===== config.mk =====
export PLATFORM = asap7
export DESIGN_NAME = fir_out_sink_flat
export DESIGN_NICKNAME = d
export VERILOG_FILES = /design/src/rtl/fir_pkg.sv /design/src/rtl/fir_out_sink_if.sv /design/src/rtl/sync_fifo.sv /design/src/rtl/fir_out_sink.sv /design/src/flat_wrapper.sv
export SDC_FILE = /design/constraint.sdc
export NUM_CORES = 1
export LEC_CHECK = 0
export BUFFER_PORTS_ARGS = -buffer_cell BUFx4_ASAP7_75t_R
export CELL_PAD_IN_SITES_DETAIL_PLACEMENT = 1
export CELL_PAD_IN_SITES_GLOBAL_PLACEMENT = 1
export CORE_ASPECT_RATIO = 0.9
export CORE_MARGIN = 0.75
export CORE_UTILIZATION = 30
export CORNER = BC
export DETAILED_ROUTE_END_ITERATION = 6
export PLACE_DENSITY = 0.57
export SETUP_SLACK_MARGIN = 5.0
export SYNTH_ARGS = -nofsm -noshare
export SYNTH_HDL_FRONTEND = slang
export SYNTH_SLANG_ARGS = --single-unit

===== constraint.sdc =====
# times in ps, capacitances in fF
create_clock -name aclk -period 290 [get_ports aclk]
set_clock_uncertainty 15 [all_clocks]
set_input_delay 14.5 -clock aclk [delete_from_list [all_inputs] [get_ports aclk]]
set_output_delay 14.5 -clock aclk [all_outputs]
set_load 5 [all_outputs]

===== src/rtl/fir_pkg.sv =====
// Shared FIR output-path constants and saturation-limit helpers.
package fir_pkg;
  localparam int FIR_IN_W  = 34;
  localparam int FIR_OUT_W = 16;
  localparam int FIR_SHIFT = 15;

  function automatic int sat_max(input int w);
    return (1 << (w - 1)) - 1;
  endfunction

  function automatic int sat_min(input int w);
    return -(1 << (w - 1));
  endfunction

  localparam int FIR_SAT_MAX = sat_max(FIR_OUT_W);
  localparam int FIR_SAT_MIN = sat_min(FIR_OUT_W);
endpackage


===== src/rtl/fir_out_sink_if.sv =====
// Input (FIR result) and output (audio) stream signals of fir_out_sink.
interface fir_out_sink_if
  import fir_pkg::*;
#(
  parameter int IN_W  = FIR_IN_W,
  parameter int OUT_W = FIR_OUT_W
);
  logic             s_axis_data_tvalid;
  logic [IN_W-1:0]  s_axis_data_tdata;
  logic             s_axis_data_tready;
  logic             m_axis_data_tvalid;
  logic             m_axis_data_tready;
  logic [OUT_W-1:0] m_axis_data_tdata;

  modport slave (
    input  s_axis_data_tvalid, s_axis_data_tdata, m_axis_data_tready,
    output s_axis_data_tready, m_axis_data_tvalid, m_axis_data_tdata
  );

  modport master (
    output s_axis_data_tvalid, s_axis_data_tdata, m_axis_data_tready,
    input  s_axis_data_tready, m_axis_data_tvalid, m_axis_data_tdata
  );
endinterface


===== src/rtl/sync_fifo.sv =====
// First-word fall-through FIFO; a push while full is accepted only alongside a pop.
module sync_fifo #(
  parameter int WIDTH = 16,
  parameter int DEPTH = 4
) (
  input  logic                       aclk,
  input  logic                       areset,
  input  logic                       push,
  input  logic                       pop,
  input  logic [WIDTH-1:0]           din,
  output logic [WIDTH-1:0]           dout,
  output logic [$clog2(DEPTH):0]     count,
  output logic                       full,
  output logic                       empty
);
  localparam int AW = $clog2(DEPTH);
  localparam int CW = AW + 1;

  logic [WIDTH-1:0] mem [DEPTH];
  logic [AW-1:0]    wr_ptr, rd_ptr;
  logic             do_push, do_pop;

  assign full    = (count == CW'(DEPTH));
  assign empty   = (count == '0);
  assign do_pop  = pop && !empty;
  assign do_push = push && (!full || do_pop);
  assign dout    = empty ? '0 : mem[rd_ptr];

  always_ff @(posedge aclk)
    if (do_push) mem[wr_ptr] <= din;

  always_ff @(posedge aclk) begin
    if (areset) begin
      wr_ptr <= '0;
      rd_ptr <= '0;
      count  <= '0;
    end else begin
      if (do_push) wr_ptr <= wr_ptr + 1'b1;
      if (do_pop)  rd_ptr <= rd_ptr + 1'b1;
      case ({do_push, do_pop})
        2'b10:   count <= count + 1'b1;
        2'b01:   count <= count - 1'b1;
        default: count <= count;
      endcase
    end
  end
endmodule


===== src/rtl/fir_out_sink.sv =====
// FIR result sink: round-half-up, saturate to OUT_W, buffer and re-emit with backpressure.
module fir_out_sink
  import fir_pkg::*;
#(
  parameter int IN_W  = FIR_IN_W,
  parameter int OUT_W = FIR_OUT_W,
  parameter int SHIFT = FIR_SHIFT,
  parameter int DEPTH = 4,
  parameter int CNT_W = 16
) (
  input  logic             aclk,
  input  logic             areset,
  fir_out_sink_if.slave    bus,
  input  logic             clr_cnt,
  output logic [CNT_W-1:0] sat_cnt,
  output logic [CNT_W-1:0] drop_cnt
);
  localparam int RW     = IN_W + 1 - SHIFT;
  localparam int STAGES = 2;
  localparam int CW     = $clog2(DEPTH) + 1;
  localparam logic signed [IN_W:0]  RND = {{IN_W{1'b0}}, 1'b1} << (SHIFT - 1);
  localparam logic signed [RW-1:0]  HI  = RW'(sat_max(OUT_W));
  localparam logic signed [RW-1:0]  LO  = RW'(sat_min(OUT_W));

  logic [STAGES:1]      vld_pipe;
  logic signed [IN_W:0] sum;
  logic signed [RW-1:0] r_q;
  logic [OUT_W-1:0]     sat_d, sat_q;
  logic                 clamp, sat_inc, push, pop, full, empty, drop;
  logic [CW-1:0]        count;

  // One extra bit of headroom so adding the rounding constant cannot overflow.
  assign sum = $signed({bus.s_axis_data_tdata[IN_W-1], bus.s_axis_data_tdata}) + RND;

  always_comb begin
    clamp = 1'b0;
    sat_d = r_q[OUT_W-1:0];
    if (r_q > HI) begin
      clamp = 1'b1;
      sat_d = HI[OUT_W-1:0];
    end else if (r_q < LO) begin
      clamp = 1'b1;
      sat_d = LO[OUT_W-1:0];
    end
  end

  always_ff @(posedge aclk) begin
    if (areset) begin
      vld_pipe <= '0;
      r_q      <= '0;
      sat_q    <= '0;
    end else begin
      vld_pipe <= {vld_pipe[STAGES-1:1], bus.s_axis_data_tvalid};
      r_q      <= RW'(sum >>> SHIFT);
      sat_q    <= sat_d;
    end
  end

  assign sat_inc = vld_pipe[1] && clamp;
  assign push    = vld_pipe[STAGES];
  assign pop     = bus.m_axis_data_tvalid && bus.m_axis_data_tready;
  assign drop    = push && full && !pop;

  // Clear wins over a same-cycle increment; both counters stick at all-ones.
  always_ff @(posedge aclk) begin
    if (areset || clr_cnt) begin
      sat_cnt  <= '0;
      drop_cnt <= '0;
    end else begin
      if (sat_inc && !(&sat_cnt))  sat_cnt  <= sat_cnt + 1'b1;
      if (drop && !(&drop_cnt))    drop_cnt <= drop_cnt + 1'b1;
    end
  end

  sync_fifo #(.WIDTH(OUT_W), .DEPTH(DEPTH)) u_fifo (
    .aclk   (aclk),
    .areset (areset),
    .push   (push),
    .pop    (pop),
    .din    (sat_q),
    .dout   (bus.m_axis_data_tdata),
    .count  (count),
    .full   (full),
    .empty  (empty)
  );

  assign bus.m_axis_data_tvalid = !empty;
  assign bus.s_axis_data_tready = (count != CW'(DEPTH));
endmodule


===== src/flat_wrapper.sv =====
// flat-port wrapper written by rule: the top's interface ports become plain ports
module fir_out_sink_flat import fir_pkg::*;
#(
  parameter int IN_W  = FIR_IN_W,
  parameter int OUT_W = FIR_OUT_W,
  parameter int SHIFT = FIR_SHIFT,
  parameter int DEPTH = 4,
  parameter int CNT_W = 16
)
  (aclk, areset, clr_cnt, sat_cnt, drop_cnt, bus_s_axis_data_tvalid, bus_s_axis_data_tdata, bus_m_axis_data_tready, bus_s_axis_data_tready, bus_m_axis_data_tvalid, bus_m_axis_data_tdata);
  fir_out_sink_if #(.IN_W(IN_W), .OUT_W(OUT_W)) bus_i ();
  input  logic aclk;
  input  logic areset;
  input  logic clr_cnt;
  output logic [CNT_W-1:0] sat_cnt;
  output logic [CNT_W-1:0] drop_cnt;
  input wire logic [$bits(bus_i.s_axis_data_tvalid)-1:0] bus_s_axis_data_tvalid;
  input wire logic [$bits(bus_i.s_axis_data_tdata)-1:0] bus_s_axis_data_tdata;
  input wire logic [$bits(bus_i.m_axis_data_tready)-1:0] bus_m_axis_data_tready;
  output wire logic [$bits(bus_i.s_axis_data_tready)-1:0] bus_s_axis_data_tready;
  output wire logic [$bits(bus_i.m_axis_data_tvalid)-1:0] bus_m_axis_data_tvalid;
  output wire logic [$bits(bus_i.m_axis_data_tdata)-1:0] bus_m_axis_data_tdata;
  assign bus_i.s_axis_data_tvalid = bus_s_axis_data_tvalid;
  assign bus_i.s_axis_data_tdata = bus_s_axis_data_tdata;
  assign bus_i.m_axis_data_tready = bus_m_axis_data_tready;
  assign bus_s_axis_data_tready = bus_i.s_axis_data_tready;
  assign bus_m_axis_data_tvalid = bus_i.m_axis_data_tvalid;
  assign bus_m_axis_data_tdata = bus_i.m_axis_data_tdata;
  fir_out_sink #(.IN_W(IN_W), .OUT_W(OUT_W), .SHIFT(SHIFT), .DEPTH(DEPTH), .CNT_W(CNT_W)) u_core (.aclk(aclk), .areset(areset), .bus(bus_i), .clr_cnt(clr_cnt), .sat_cnt(sat_cnt), .drop_cnt(drop_cnt));
endmodule

===== asap7_excerpts/config.mk =====
# From asap7/config.mk (excerpt)
# A value set with ?= is a default, which the design's own settings replace.
export DONT_USE_CELLS          = *x1p*_ASAP7* *xp*_ASAP7*
export DONT_USE_CELLS          += SDF* ICG*
export MIN_ROUTING_LAYER       ?= M2
export MIN_CLK_ROUTING_LAYER   ?= M4
export MAX_ROUTING_LAYER       ?= M7

===== asap7_excerpts/tech.lef =====
# From asap7/lef/asap7_tech_1x_201209.lef (excerpt)
LAYER M1
  TYPE ROUTING ;
  DIRECTION VERTICAL ;
  PITCH 0.036 ;
  WIDTH 0.018 ;
END M1
LAYER M2
  TYPE ROUTING ;
  DIRECTION HORIZONTAL ;
  WIDTH 0.018 ;
  PITCH 0.045 0.036 ;
END M2
LAYER M3
  TYPE ROUTING ;
  DIRECTION VERTICAL ;
  PITCH 0.036 ;
  WIDTH 0.018 ;
END M3
LAYER M4
  TYPE ROUTING ;
  DIRECTION HORIZONTAL ;
  PITCH 0.048 ;
  WIDTH 0.024 ;
END M4
LAYER M5
  TYPE ROUTING ;
  DIRECTION VERTICAL ;
  PITCH 0.048 ;
  WIDTH 0.024 ;
END M5
LAYER M6
  TYPE ROUTING ;
  DIRECTION HORIZONTAL ;
  PITCH 0.064 ;
  WIDTH 0.032 ;
END M6
LAYER M7
  TYPE ROUTING ;
  DIRECTION VERTICAL ;
  PITCH 0.064 ;
  WIDTH 0.032 ;
  TYPE ROUTING ;
  DIRECTION VERTICAL ;
END M7
# From asap7/lef/asap7sc7p5t_28_R_1x_220121a.lef (excerpt)
SITE asap7sc7p5t
  CLASS CORE ;
  SIZE 0.054 BY 0.270 ;
END asap7sc7p5t

===== asap7_excerpts/setRC.tcl =====
# From asap7/setRC.tcl (excerpt)
# Resistance in kohm and capacitance in fF, per um of wire. Final timing uses extracted values instead.
set_layer_rc -layer M2 -resistance 4.62311E-02 -capacitance 1.84542E-01
set_layer_rc -layer M3 -resistance 3.63251E-02 -capacitance 1.53955E-01
set_layer_rc -layer M4 -resistance 2.03083E-02 -capacitance 1.89434E-01
set_layer_rc -layer M5 -resistance 1.93005E-02 -capacitance 1.71593E-01
set_layer_rc -layer M6 -resistance 1.18619E-02 -capacitance 1.76146E-01
set_layer_rc -layer M7 -resistance 1.25311E-02 -capacitance 1.47030E-01
set_wire_rc -signal -resistance 3.23151E-02 -capacitance 1.73323E-01
set_wire_rc -clock -resistance 5.13971E-02 -capacitance 1.44549E-01

===== asap7_excerpts/cells.lib =====
/* Parts of the Liberty data used for synthesis and timing (excerpt, values as in the source).
   Cells: for some kinds of gate, the type with the most instances after synthesis of run 1. It also
   covers part of the worst setup path after layout of run 1. Delay tables are given for some arcs
   of that path. The other tables are samples, cut to their first index points. All files have the
   units and conditions of the first. Everything else is left out. */
/* asap7/lib/NLDM/asap7sc7p5t_INVBUF_RVT_FF_nldm_220122.lib.gz */
library (asap7sc7p5t_INVBUF_RVT_FF_nldm_211120) {
  delay_model : table_lookup;
  capacitive_load_unit (1,ff);
  leakage_power_unit : "1pW";
  time_unit : "1ps";
  voltage_unit : "1V";
  nom_temperature : 0;
  nom_voltage : 0.77;
  operating_conditions (PVT_0P77V_0C) {
    process : 1;
    temperature : 0;
    voltage : 0.77;
  }
  lu_table_template (delay_template_7x7_x1) {
    variable_1 : input_net_transition;
    variable_2 : total_output_net_capacitance;
  }
  cell (BUFx4_ASAP7_75t_R) {
    area : 0.10206;
    pin (Y) {
      direction : output;
      function : "A";
      max_capacitance : 184.32;
      timing () {
        related_pin : "A";
        timing_sense : positive_unate;
        timing_type : combinational;
        cell_rise (delay_template_7x7_x1) {
          index_1 ("5, 10, 20, 40, 80, 160, 320");
          index_2 ("2.88, 5.76, 11.52, 23.04, 46.08, 92.16, 184.32");
          values ( \
            "17.9418, 20.6091, 25.1072, 33.219, 48.7811, 79.6383, 141.174", \
            "19.4929, 22.2241, 26.7628, 34.855, 50.4022, 81.2992, 142.764", \
            "22.6094, 25.2545, 29.7397, 37.8495, 53.421, 84.278, 145.832", \
            "27.7883, 30.476, 35.002, 43.107, 58.6292, 89.4103, 150.934", \
            "34.7753, 37.6131, 42.2646, 50.5174, 65.9695, 96.7845, 158.318", \
            "43.6238, 46.7362, 51.6279, 59.911, 75.4447, 106.239, 167.872", \
            "54.4614, 57.9455, 63.2893, 71.9323, 87.4687, 118.128, 179.494" \
          );
        }
      }
    }
    pin (A) {
      direction : input;
      capacitance : 0.581966;
    }
  }
  cell (INVx1_ASAP7_75t_R) {
    area : 0.04374;
    leakage_power () {
      value : 32.6162;
    }
    pin (Y) {
      direction : output;
      function : "!A";
      max_capacitance : 46.08;
    }
    pin (A) {
      direction : input;
      capacitance : 0.683716;
    }
  }
}
/* asap7/lib/NLDM/asap7sc7p5t_SIMPLE_RVT_FF_nldm_211120.lib.gz */
library (asap7sc7p5t_SIMPLE_RVT_FF_nldm_250407) {
  lu_table_template (delay_template_7x7) {
    variable_1 : input_net_transition;
    variable_2 : total_output_net_capacitance;
  }
  cell (AND2x2_ASAP7_75t_R) {
    area : 0.08748;
    pin (Y) {
      direction : output;
      function : "(A * B)";
      max_capacitance : 92.16;
      timing () {
        related_pin : "B";
        timing_sense : positive_unate;
        timing_type : combinational;
        cell_fall (delay_template_7x7) {
          index_1 ("5, 10, 20, 40, 80, 160, 320");
          index_2 ("1.44, 2.88, 5.76, 11.52, 23.04, 46.08, 92.16");
          values ( \
            "13.9294, 16.1726, 19.993, 26.9498, 40.448, 67.2566, 120.767", \
            "15.5715, 17.8149, 21.6388, 28.6146, 42.1023, 68.8939, 122.448", \
            "18.7696, 20.9977, 24.8384, 31.8057, 45.2973, 72.1149, 125.675", \
            "23.5796, 25.9486, 29.8863, 36.932, 50.426, 77.243, 130.764", \
            "30.38, 32.9329, 37.0757, 44.2087, 57.7727, 84.57, 138.107", \
            "40.1348, 43.0062, 47.404, 54.7516, 68.3536, 95.1079, 148.678", \
            "54.5025, 57.6843, 62.6229, 70.5026, 84.3015, 110.899, 164.382" \
          );
        }
      }
    }
    pin (A) {
      direction : input;
      capacitance : 0.565527;
    }
    pin (B) {
      direction : input;
      capacitance : 0.577011;
    }
  }
  cell (NAND2x1_ASAP7_75t_R) {
    area : 0.08748;
    cell_leakage_power : 73.0228;
    leakage_power () {
      value : 73.0228;
    }
    pin (Y) {
      direction : output;
      function : "(!A) + (!B)";
      max_capacitance : 46.08;
    }
    pin (A) {
      direction : input;
      capacitance : 1.07898;
    }
    pin (B) {
      direction : input;
      capacitance : 1.08055;
    }
  }
}
/* asap7/lib/NLDM/asap7sc7p5t_SEQ_RVT_FF_nldm_220123.lib */
library (asap7sc7p5t_SEQ_RVT_FF_nldm_220123) {
  power_lut_template (passive_power_template_7x1) {
    variable_1 : input_transition_time;
  }
  cell (DFFHQNx1_ASAP7_75t_R) {
    area : 0.2916;
    leakage_power () {
      value : 150.698;
    }
    pin (QN) {
      direction : output;
      function : "IQN";
      max_capacitance : 46.08;
    }
    pin (CLK) {
      direction : input;
      capacitance : 0.52201;
      internal_power () {
        when : "(!D * !QN)";
        fall_power (passive_power_template_7x1) {
          index_1 ("5, 10, 20");
          values ( \
            "0.729938, 0.724046, 0.718802" \
          );
        }
      }
    }
    pin (D) {
      direction : input;
      capacitance : 0.62135;
    }
    ff (IQN,IQNN) {
      clocked_on : "CLK";
      next_state : "!D";
    }
  }
}

### Yosys cells after proc, flatten, opt, wreduce, memory -nomap -nowiden

Memory sizes are Yosys's and may differ from the RTL's. A register that Yosys moved wholly into a read port is not among the register bits.
Index checks and enable logic that the tools add are counted.

* add/sub/neg operators: 7
* order comparisons: 2
* equal/unequal tests: 4
* muxes and demuxes: 10
* reductions and logical operators: 20

Operators with widths (count)
* $add A34 B16 Y35 const B: 1
* $add A16 B1 Y16 const B: 2
* $mux W16: 2
* $reduce_and A16 Y1: 2
* $gt A20 B16 Y1 const B: 1
* $lt A20 B16 Y1 const B: 1
* $mux W15: 1
* $logic_and A1 B1 Y1: 8
* $pmux W3 S2: 1
* $logic_not A1 Y1: 5
* $add A2 B1 Y2 const B: 2
* $mux W1: 4
* $mux W2: 2
* $add A3 B1 Y3 const B: 1
* $eq A3 B3 Y1 const B: 1
* $logic_not A3 Y1: 1
* $ne A3 B3 Y1 const B: 1
* $sub A3 B1 Y3 const B: 1
* $eq A2 B1 Y1 const B: 1
* $eq A2 B2 Y1 const B: 1
* $logic_or A1 B1 Y1: 2
* $reduce_bool A2 Y1: 1
* $reduce_or A2 Y1: 1

* register bits after elaboration: 77
* RAM bits: 64
* input bits: 39
* output and inout bits: 50
* word-level logic and storage cells: 53
* memories: 1

Memories
* u_core.u_fifo.mem: depth 4, width 16, read ports 1, clocked after Yosys merged registers in 1, write ports 1, line sync_fifo.sv:19 `logic [WIDTH-1:0] mem [DEPTH];`

### Longest topological paths before layout

Gate-level depths: netlist of run 1.

* depth after elaboration: 8
* gate-level depth with buffers: 7
* gate-level depth less buffers: 5

### By module

From an unflattened synthesis of run 1, not the netlist that was laid out.

* cells, all modules: 762
* area, all modules: 98.182 um2

Modules (own cells, without submodules)
* sync_fifo: times used 1, cells each 406, area each 50.811 um2, seq. area each 21.287 um2
* fir_out_sink: times used 1, cells each 356, area each 47.370 um2, seq. area each 20.412 um2

### Worst setup path after synthesis of run 1

OpenSTA, ideal clock, no wires.

* path kind: reg-to-reg
* from: register u_core.sat_cnt[9]
* to: register u_core.sat_cnt[2]
* setup time: 15.2 ps
* arrival time: 189.2 ps
* data required time: 259.8 ps
* path slack: 70.6 ps
* stages on the path, launching flop included: 7
* path buffers: 1
* clock period less this slack: 219.4 ps
* path through: DFFHQNx1 > OR5x1 > OR4x1 > OA211x2 > BUFx6f > NAND2x1 > AND3x2

* longest elaborated chain between the ends: 3

RTL lines
* start, declared: line fir_out_sink.sv:15 `output logic [CNT_W-1:0] sat_cnt,`
* start signal, assigned: line fir_out_sink.sv:70 `if (sat_inc && !(&sat_cnt)) sat_cnt <= sat_cnt + 1'b1;`
* $reduce_and A16 Y1: line fir_out_sink.sv:70
* $logic_not A1 Y1: line fir_out_sink.sv:70
* $logic_and A1 B1 Y1: line fir_out_sink.sv:70

Every way passes these cells.
A chain may end at the register's enable or synchronous reset.

### Final worst setup path of run 1

* from: register u_core.u_fifo.count[1]
* to: output port bus_m_axis_data_tdata[11]

* longest elaborated chain between the ends: 2

RTL lines
* start, declared: line sync_fifo.sv:12 `output logic [$clog2(DEPTH):0] count,`
* start signal, assigned: line sync_fifo.sv:41 `2'b10: count <= count + 1'b1;`
* start signal, assigned: line sync_fifo.sv:42 `2'b01: count <= count - 1'b1;`
* start signal, assigned: line sync_fifo.sv:43 `default: count <= count;`
* $logic_not A3 Y1: line sync_fifo.sv:24 `assign empty = (count == '0);`
* $mux W16: line sync_fifo.sv:27 `assign dout = empty ? '0 : mem[rd_ptr];`
* end, declared: line flat_wrapper.sv:22 `output wire logic [$bits(bus_i.m_axis_data_tdata)-1:0] bus_m_axis_data_tdata;`

Every way passes these cells.

### Cells and area after synthesis of run 1, for the excerpt's cell types

Cells by type
* DFFHQNx1: count 143, total area 41.699 um2
* NAND2x1: count 89, total area 7.786 um2
* INVx1: count 76, total area 3.324 um2
* AND2x2: count 66, total area 5.774 um2
* other types (24): count 345, total area 36.727 um2
* total: count 719, total area 95.309 um2

### Worst setup path after layout of run 1, arc by arc

Extracted parasitics: loads include the wires, and delays are computed at the effective capacitance, not at the whole load.

* path kind: reg-to-output
* clock arrival at the launching flip-flop: 61.3 ps

Arcs
* DFFHQNx1: pins CLK to QN, transitions rise to fall, wire delay to the input 0.0 ps, slew at the input 12.3 ps, load capacitance 4.94 fF, arc delay 49.8 ps, output arrival 111.1 ps
* AND2x2: pins B to Y, transitions fall to fall, wire delay to the input 0.4 ps, slew at the input 36.2 ps, load capacitance 6.41 fF, arc delay 29.5 ps, output arrival 141.0 ps
* NAND2x1: pins B to Y, transitions fall to rise, wire delay to the input 0.6 ps, slew at the input 20.6 ps, load capacitance 1.50 fF, arc delay 13.1 ps, output arrival 154.7 ps
* BUFx3: pins A to Y, transitions rise to rise, wire delay to the input 0.1 ps, slew at the input 22.6 ps, load capacitance 17.62 fF, arc delay 27.8 ps, output arrival 182.6 ps
* OA21x2: pins B to Y, transitions rise to rise, wire delay to the input 7.6 ps, slew at the input 47.6 ps, load capacitance 1.20 fF, arc delay 22.0 ps, output arrival 212.2 ps
* BUFx4: pins A to Y, transitions rise to rise, wire delay to the input 0.2 ps, slew at the input 8.6 ps, load capacitance 5.20 fF, arc delay 21.0 ps, output arrival 233.4 ps

* arrival time: 233.9 ps
* data required time: 260.5 ps
* path slack: 26.6 ps

==> impl_results.md, run 1 <==
- Synth warn: 1
- Synth area leader: DFFHQNx1
- Async set or reset register ratio after synthesis: 0%
- Sw frac: 24.6%
- Sink Count: 143
- Final Util: 37.5%
- Routed wire per std cell: 1.89 um
- CTS tree: built
- Share of layout cells above drive strength 1: 45.3%
- Clk Latency, worst-skew pair: 63 ps
- Syn_area_per_cell: 0.133 um^2
- Core ar.: 314 um^2
- Grt total ovfl: 0
- Final Non-Filler Cells: 1010
- Top delay family on crit path: flip-flops
- RSZ-0062 raised after global routing: false
- TNS Setup: 0 ps
- Post-route ant nets: 0
- Nets: 912
- Final Wtd Congestion: 0.533
- ANT cells: 0
- MaxCap Viol Count: 0
- Cells after Synth: 719
- Slowest cell on crit path: DFFHQNx1
- Post-synthesis sequential area ratio: 43.8%
- H-tree depth: 4
- Arrival @ worst endpoint: 234 ps
- Cells resized by post-CTS repair: 0
- Max Root-Sink Buffers: 2
- Sequential share of power: 44.6%
- Peak supply drop: 4.59 mV
- NetSw: 0.510 mW
- Bufs and invs on worst path: 2
- Internal reg-to-reg setup slack: 57 ps
- Slew of the pin with the lowest slew margin: 130 ps
- Detail Placement HPWL: 1320 um
- Gate power share: 12.7%
- Filler instances: 1804
- Max incr delay on CP: 50 ps
- GR Layer Usage M3: 13.8%
- Status: finished clean
- Final period util: 90.8%
- Netlist cell types: 28
- CP Class: reg2out
- Ports: 89
- CP endpoint kind: primary output
- Final Setup Violations: 0
- Clock network fraction of design power: 42.6%
- First-pass GRT wire length: 3130 um
- Fmax: 3.80 GHz
- TritonRoute pass-1 iters: 4
- # rows: 62
- DRC viols: 0
- P_int: 1.56 mW
- Clock-pin slew on the worst setup and hold paths: 13 ps
- Power per Cell Area: 17600 nW/um^2
- Initial Util: 30.4%
- Num CTS Buffers: 17
- Slew Viols, Final: 0
- Die W: 20.3 um
- Cells along the critical path: AND2x2 -> NAND2x1 -> BUFx3 -> OA21x2 -> BUFx4
- Vias per cell: 6.29
- Root Buffer: BUFx4
- Global Route M2 Usage: 14.2%
- Crit-path max FO: 18
- Die Y-Extent: 18.4 um
- GRT busiest layer: M2
- Largest net degree at the start of global routing: 65
- Final hold viol count: 0
- # hold bufs at CTS: 90
- DIE AREA: 373 um^2
- Top area cells in the synthesized netlist: DFFHQNx1 (44%), NAND2x1 (8.2%), AOI21x1 (7.0%)
- M4 usage: 1.74%
- Syn nets: 758
- Register bit total from synthesis: 143
- Synthesized area: 95.3 um^2
- Vias in the first global route: 6585
- Port bufs: 74
- Max_slew headroom: 59.3%
- Critical Path RT: 261 ps
- Area growth syn-to-layout: 23.5%
- Tmin final: 263 ps
- Min-delay worst type: in2reg
- Iteration-0 DRC Markers: 130
- DR vias: 6355
- Tot Pwr: 2.07 mW
- Top_reg_cell synth: DFFHQNx1
- Placed insts: 888
- Share of the synthesized area in the top cell type: 43.8%
- Total Wirelength: 1910 um
- Post-CTS setup buffers: 0
- Leakage: 78.6 nW
- Gr usage total: 6.47%
- CP Launch Type: flop
==> area by class of cell <==
class	instances	area (um^2)	area share, %
timing repair buffer	173	15.0	12.8
clock inverter	9	1.34	1.14
inverter	76	3.32	2.82
multi-input combinational	462	47.4	40.3
sequential	143	41.7	35.4
tap	124	3.62	3.07
clock buffer	23	5.31	4.51
==> sequential cells by signal (all words and copies together), names as in the netlist, named ones only <==
signal and count:
u_core.u_fifo.mem 64, u_core.vld_pipe 2, u_core.drop_cnt 16, u_core.u_fifo.rd_ptr 2, u_core.sat_cnt 16, u_core.r_q 20
u_core.sat_q 16, u_core.u_fifo.wr_ptr 2, u_core.u_fifo.count 3
==> synthesized netlist by cell type, types with 3 or more instances <==
cell,number
OR5x1,5
XOR2x2,12
OR4x1,15
AO21x1,21
AND4x1,7
OR2x2,8
INVx1,76
NAND2x1,89
OAI21x1,3
OR3x1,13
OA21x2,52
AOI21x1,57
AOI211x1,3
OA211x2,40
BUFx2,35
XNOR2x2,10
AND2x2,66
DFFHQNx1,143
NOR3x1,5
AND3x1,30
NOR2x1,19
==> routing by layer <==
layer / vias up / wire (um)
M1: 2701 / -
M2: 3445 / 814
M3: 157 / 983
M4: 52 / 68
M5: 0 / 40
M6: 0 / 0
M7: - / 0
==> power groups by stage <==
stage                     Sequential (mW)  Clock [mW]  Combinational [mW]
final                               0.925       0.885               0.264
after global routing                0.930       0.918               0.279
after detailed placement            0.950           0               0.238
after global placement              0.948           0               0.235
after floorplan                     0.942           0               0.198
after CTS                           0.927       0.893               0.266
==> per-stage QoR <==
step	worst slack [ps]	cell area [um^2]	hold slack [ps]
2_1_floorplan	70.6	95.3	1.65
3_3_place_gp	54.5	105	18.1
3_5_place_dp	50.6	105	18.4
4_1_cts	24.3	118	1.27
5_1_grt	15.5	118	1.91
6_report	26.6	118	2.47
==> logic make-up after synthesis <==
kind of cell | count (synthesis) | share of synthesized area, %
AND/OR/NAND/NOR | 262 | 25.4
XOR/XNOR | 22 | 3.70
buffers and inverters | 114 | 6.50
flip-flops | 143 | 43.8
AO/OA/AOI/OAI | 178 | 20.6
==> cells in the final DEF, fill, tap and decap left out, types with 13 or more instances in the layout <==
cell type,n
OA211x2,40
BUFx2,91
OR4x1,15
AOI21x1,57
BUFx4,75
AO21x1,21
INVx1,76
NOR2x1,19
AND2x2,66
OA21x2,52
AND3x1,30
NAND2x1,89
DFFHQNx1,142
OR3x1,13
BUFx10,16
==> tightest hold or removal path, delay by kind of cell <==
kind                   cells  cell delay, ps
AO/OA/AOI/OAI              1              11
buffers and inverters      4              53
AND/OR/NAND/NOR            1              10
==> final timing paths <==
kind                                to              startpoint  cells past startpoint
max          bus_m_axis_data_tdata[11]  u_core.u_fifo.count[1]                      5
min                     u_core.r_q[10]                  areset                      6
min reg2reg            u_core.sat_q[6]           u_core.r_q[6]                      1
max reg2reg         u_core.sat_cnt[12]          u_core.r_q[18]                      5
Power figures use the tool's default switching activity.
==> run 2: changes to the inputs <==
--- a/config.mk
+++ b/config.mk
@@ -13,7 +13,7 @@
 export CORE_UTILIZATION = 30
 export CORNER = BC
 export DETAILED_ROUTE_END_ITERATION = 6
-export PLACE_DENSITY = 0.57
+export PLACE_DENSITY = 0.59
 export SETUP_SLACK_MARGIN = 5.0
 export SYNTH_ARGS = -nofsm -noshare
 export SYNTH_HDL_FRONTEND = slang
==> constraint.sdc (replaced) <==
# times in ps, capacitances in fF
create_clock -name aclk -period 240 [get_ports aclk]
set_clock_uncertainty 15 [all_clocks]
set_input_delay 72 -clock aclk [delete_from_list [all_inputs] [get_ports aclk]]
set_output_delay 72 -clock aclk [all_outputs]
set_load 5 [all_outputs]
==> impl_results.md, run 2 (same netlist as run 1, synthesis figures left out) <==
- Max Root-Sink Buffers: 2 (unchanged)
- Cells along the critical path: BUFx6f -> BUFx12f -> NAND2x1 -> OA211x2 -> OA21x2 -> BUFx6f
- Dpl ws: -13.9 ps (-64.5 ps)
- Largest register FFs: 64 (unchanged)
- RSZ-0062 raised after global routing: true
- Tot Pwr: 2.52 mW (+21%)
- M4 WL post-DR: 96 um (+41%)
- Fmax: 3.32 GHz
- # hold bufs at CTS: 0 (-100%)
- Slowest cell on crit path: DFFHQNx2
- Detail Placement HPWL: 1420 um (+7.0%)
- Gate power share: 12.5% (-0.2 points)
- Vias in the first global route: 6552 (-0.50%)
- Tmin final: 301 ps
- Core ar.: 314 um^2 (unchanged)
- Peak supply drop: 6.25 mV (+36%)
- Final hold viol count: 0 (unchanged)
- Failing checks: setup timing
- Clock-pin slew on the worst setup and hold paths: 13 ps (about the same)
- Register with the most flip-flops: u_core.u_fifo.mem
- Total Wirelength: 2020 um (+5.8%)
- Post-route cell area: 120 um^2 (+2.2%)
- Sink Count: 143 (unchanged)
- Post-route ant nets: 0 (unchanged)
- Commonest non-fill, non-tap cell in the layout: DFFHQNx1
- Critical Path RT: 153 ps (-108 ps)
- Routed wire per std cell: 2.03 um (+7.6%)
- CP Class: reg2out
- Final Wtd Congestion: 0.518 (-2.9%)
- Most frequent cells in the layout: DFFHQNx1 (139), NAND2x1 (84), INVx1 (66)
- Leakage: 90.1 nW (+15%)
- Max incr delay on CP: 48 ps (-2 ps)
- Crit-path max FO: 6 (-12)
- Arrival @ worst endpoint: 214 ps (-20 ps)
- Final Util: 38.4% (+0.83 points)
- Gr usage total: 6.67% (+0.21 points)
- Initial Util: 30.4% (unchanged)
- Crit-path most repeated cell: BUFx6f
- Final Setup Violations: 18 (+18)
- Grt total ovfl: 0 (unchanged)
- Port bufs: 74 (unchanged)
- Top delay family on crit path: buffers and inverters
- Iteration-0 DRC Markers: 73 (-44%)
- MaxCap Viol Count: 0 (unchanged)
- WL M3: 1010 um (+2.7%)
- CP endpoint kind: primary output
- DR vias: 6459 (+1.6%)
- Largest net degree at the start of global routing: 26 (-60%)
- Final period util: 126%
- Min-delay worst type: in2reg
- Slew of the pin with the lowest slew margin: 47.9 ps (-82.5 ps)
- Largest regs: u_core.u_fifo.mem: 64 flops, u_core.r_q: 20 flops
- CP Launch Type: flop
- Setup ws final: -61.3 ps (-87.9 ps)
- Status: complete, but fails checks
- Power per Cell Area: 20900 nW/um^2 (+19%)
- ANT cells: 0 (unchanged)
- Num CTS Buffers: 17 (unchanged)
- Bufs and invs on worst path: 3 (+1)
- # rows: 62 (unchanged)
- Slew Viols, Final: 0 (unchanged)
- CTS tree: built
- Ports: 89 (unchanged)
- Root Buffer: BUFx4
- TritonRoute pass-1 iters: 4 (unchanged)
- H-tree depth: 4 (unchanged)
- Die Y-Extent: 18.4 um (unchanged)
- Placed cell areas: 108 um^2 (+3.5%)
- Area growth syn-to-layout: 26.3%
- Wire length on M2: 854 um (+4.9%)
- Sw frac: 23.8% (-0.83 points)
- P_int: 1.92 mW (+23%)
- Max_slew headroom: 85.0% (+26 points)
- NetSw: 0.598 mW (+17%)
- Vias per cell: 6.50 (+3.4%)
- DRC viols: 0 (unchanged)
- Share of layout cells above drive strength 1: 46.5% (+1.2 points)
- Nets: 895 (-1.9%)
- DIE AREA: 373 um^2 (unchanged)
- Sequential share of power: 44.5% (about the same)
- First-pass GRT wire length: 3200 um (+2.5%)
- Die W: 20.3 um (unchanged)
- Clk Latency, worst-skew pair: 64 ps (about the same)
- Clock network fraction of design power: 43.0% (+0.4 points)
## run 2: cell count changes in the layout (fill, tap and decap cells not counted), sizes merged
cell and delta:
INV -1, BUF -14, CKINVDC -2
## run 2: cell type report
class	count	area [um^2]
inverter	76	3.50
sequential	143	41.8
multi-input combinational	462	47.8
tap	124	3.62
timing repair buffer	156	17.3
clock inverter	6	0.612
clock buffer	26	5.73
fill	1828	193
## run 2: final timing paths
kind | from | end | slack (ps) | cells past startpoint
worst max-delay path | flop | bus_m_axis_data_tdata[7] | -61 | 6
worst min-delay path | bus_s_axis_data_tvalid | u_core.vld_pipe[1] | 13 | 2
worst max register to register | u_core.u_fifo.count[2] | u_core.u_fifo.mem[2][5] | 13 | 9
worst min register to register | u_core.r_q[1] | u_core.sat_q[1] | 16 | 1
## run 2: repair_timing
| item | CTS | global route |
|---|---|---|
| resized for setup | 73 | 21 |
| setup buffers | 17 | 12 |
| hold endpoints to repair | 0 | 0 |
| setup endpoints to repair | 26 | 43 |
| pin swaps | 10 | 10 |
| gates cloned | 6 | 1 |
## run 2: power groups by stage
stage	Combinational, mW	Sequential (mW)	Clock, mW
finish	0.314	1.12	1.08
global route	0.330	1.13	1.12
CTS	0.314	1.12	1.10
detailed placement	0.299	1.15	0
global placement	0.293	1.15	0
floorplan	0.240	1.14	0
## run 2: layer usage
| metal | vias up | share of wire [%] | global-route usage, % |
|---|---|---|---|
| M1 | 2667 | - | - |
| M2 | 3528 | 42 | 14.7 |
| M3 | 197 | 50 | 14.0 |
| M4 | 67 | 4.8 | 2.03 |
| M5 | 0 | 2.7 | 1.70 |
| M6 | 0 | 0 | 0 |
| M7 | - | 0 | 0 |
## run 2: through the flow
stage | hold WS, ps | cells | TNS [ps]
6_report | 12.6 | 993 | -964
5_1_grt | 9.13 | 993 | -1099
4_1_cts | 10.4 | 981 | -971
3_5_place_dp | 18.3 | 926 | -721
3_3_place_gp | 18.2 | 926 | -593
2_1_floorplan | 17.3 | 719 | 0
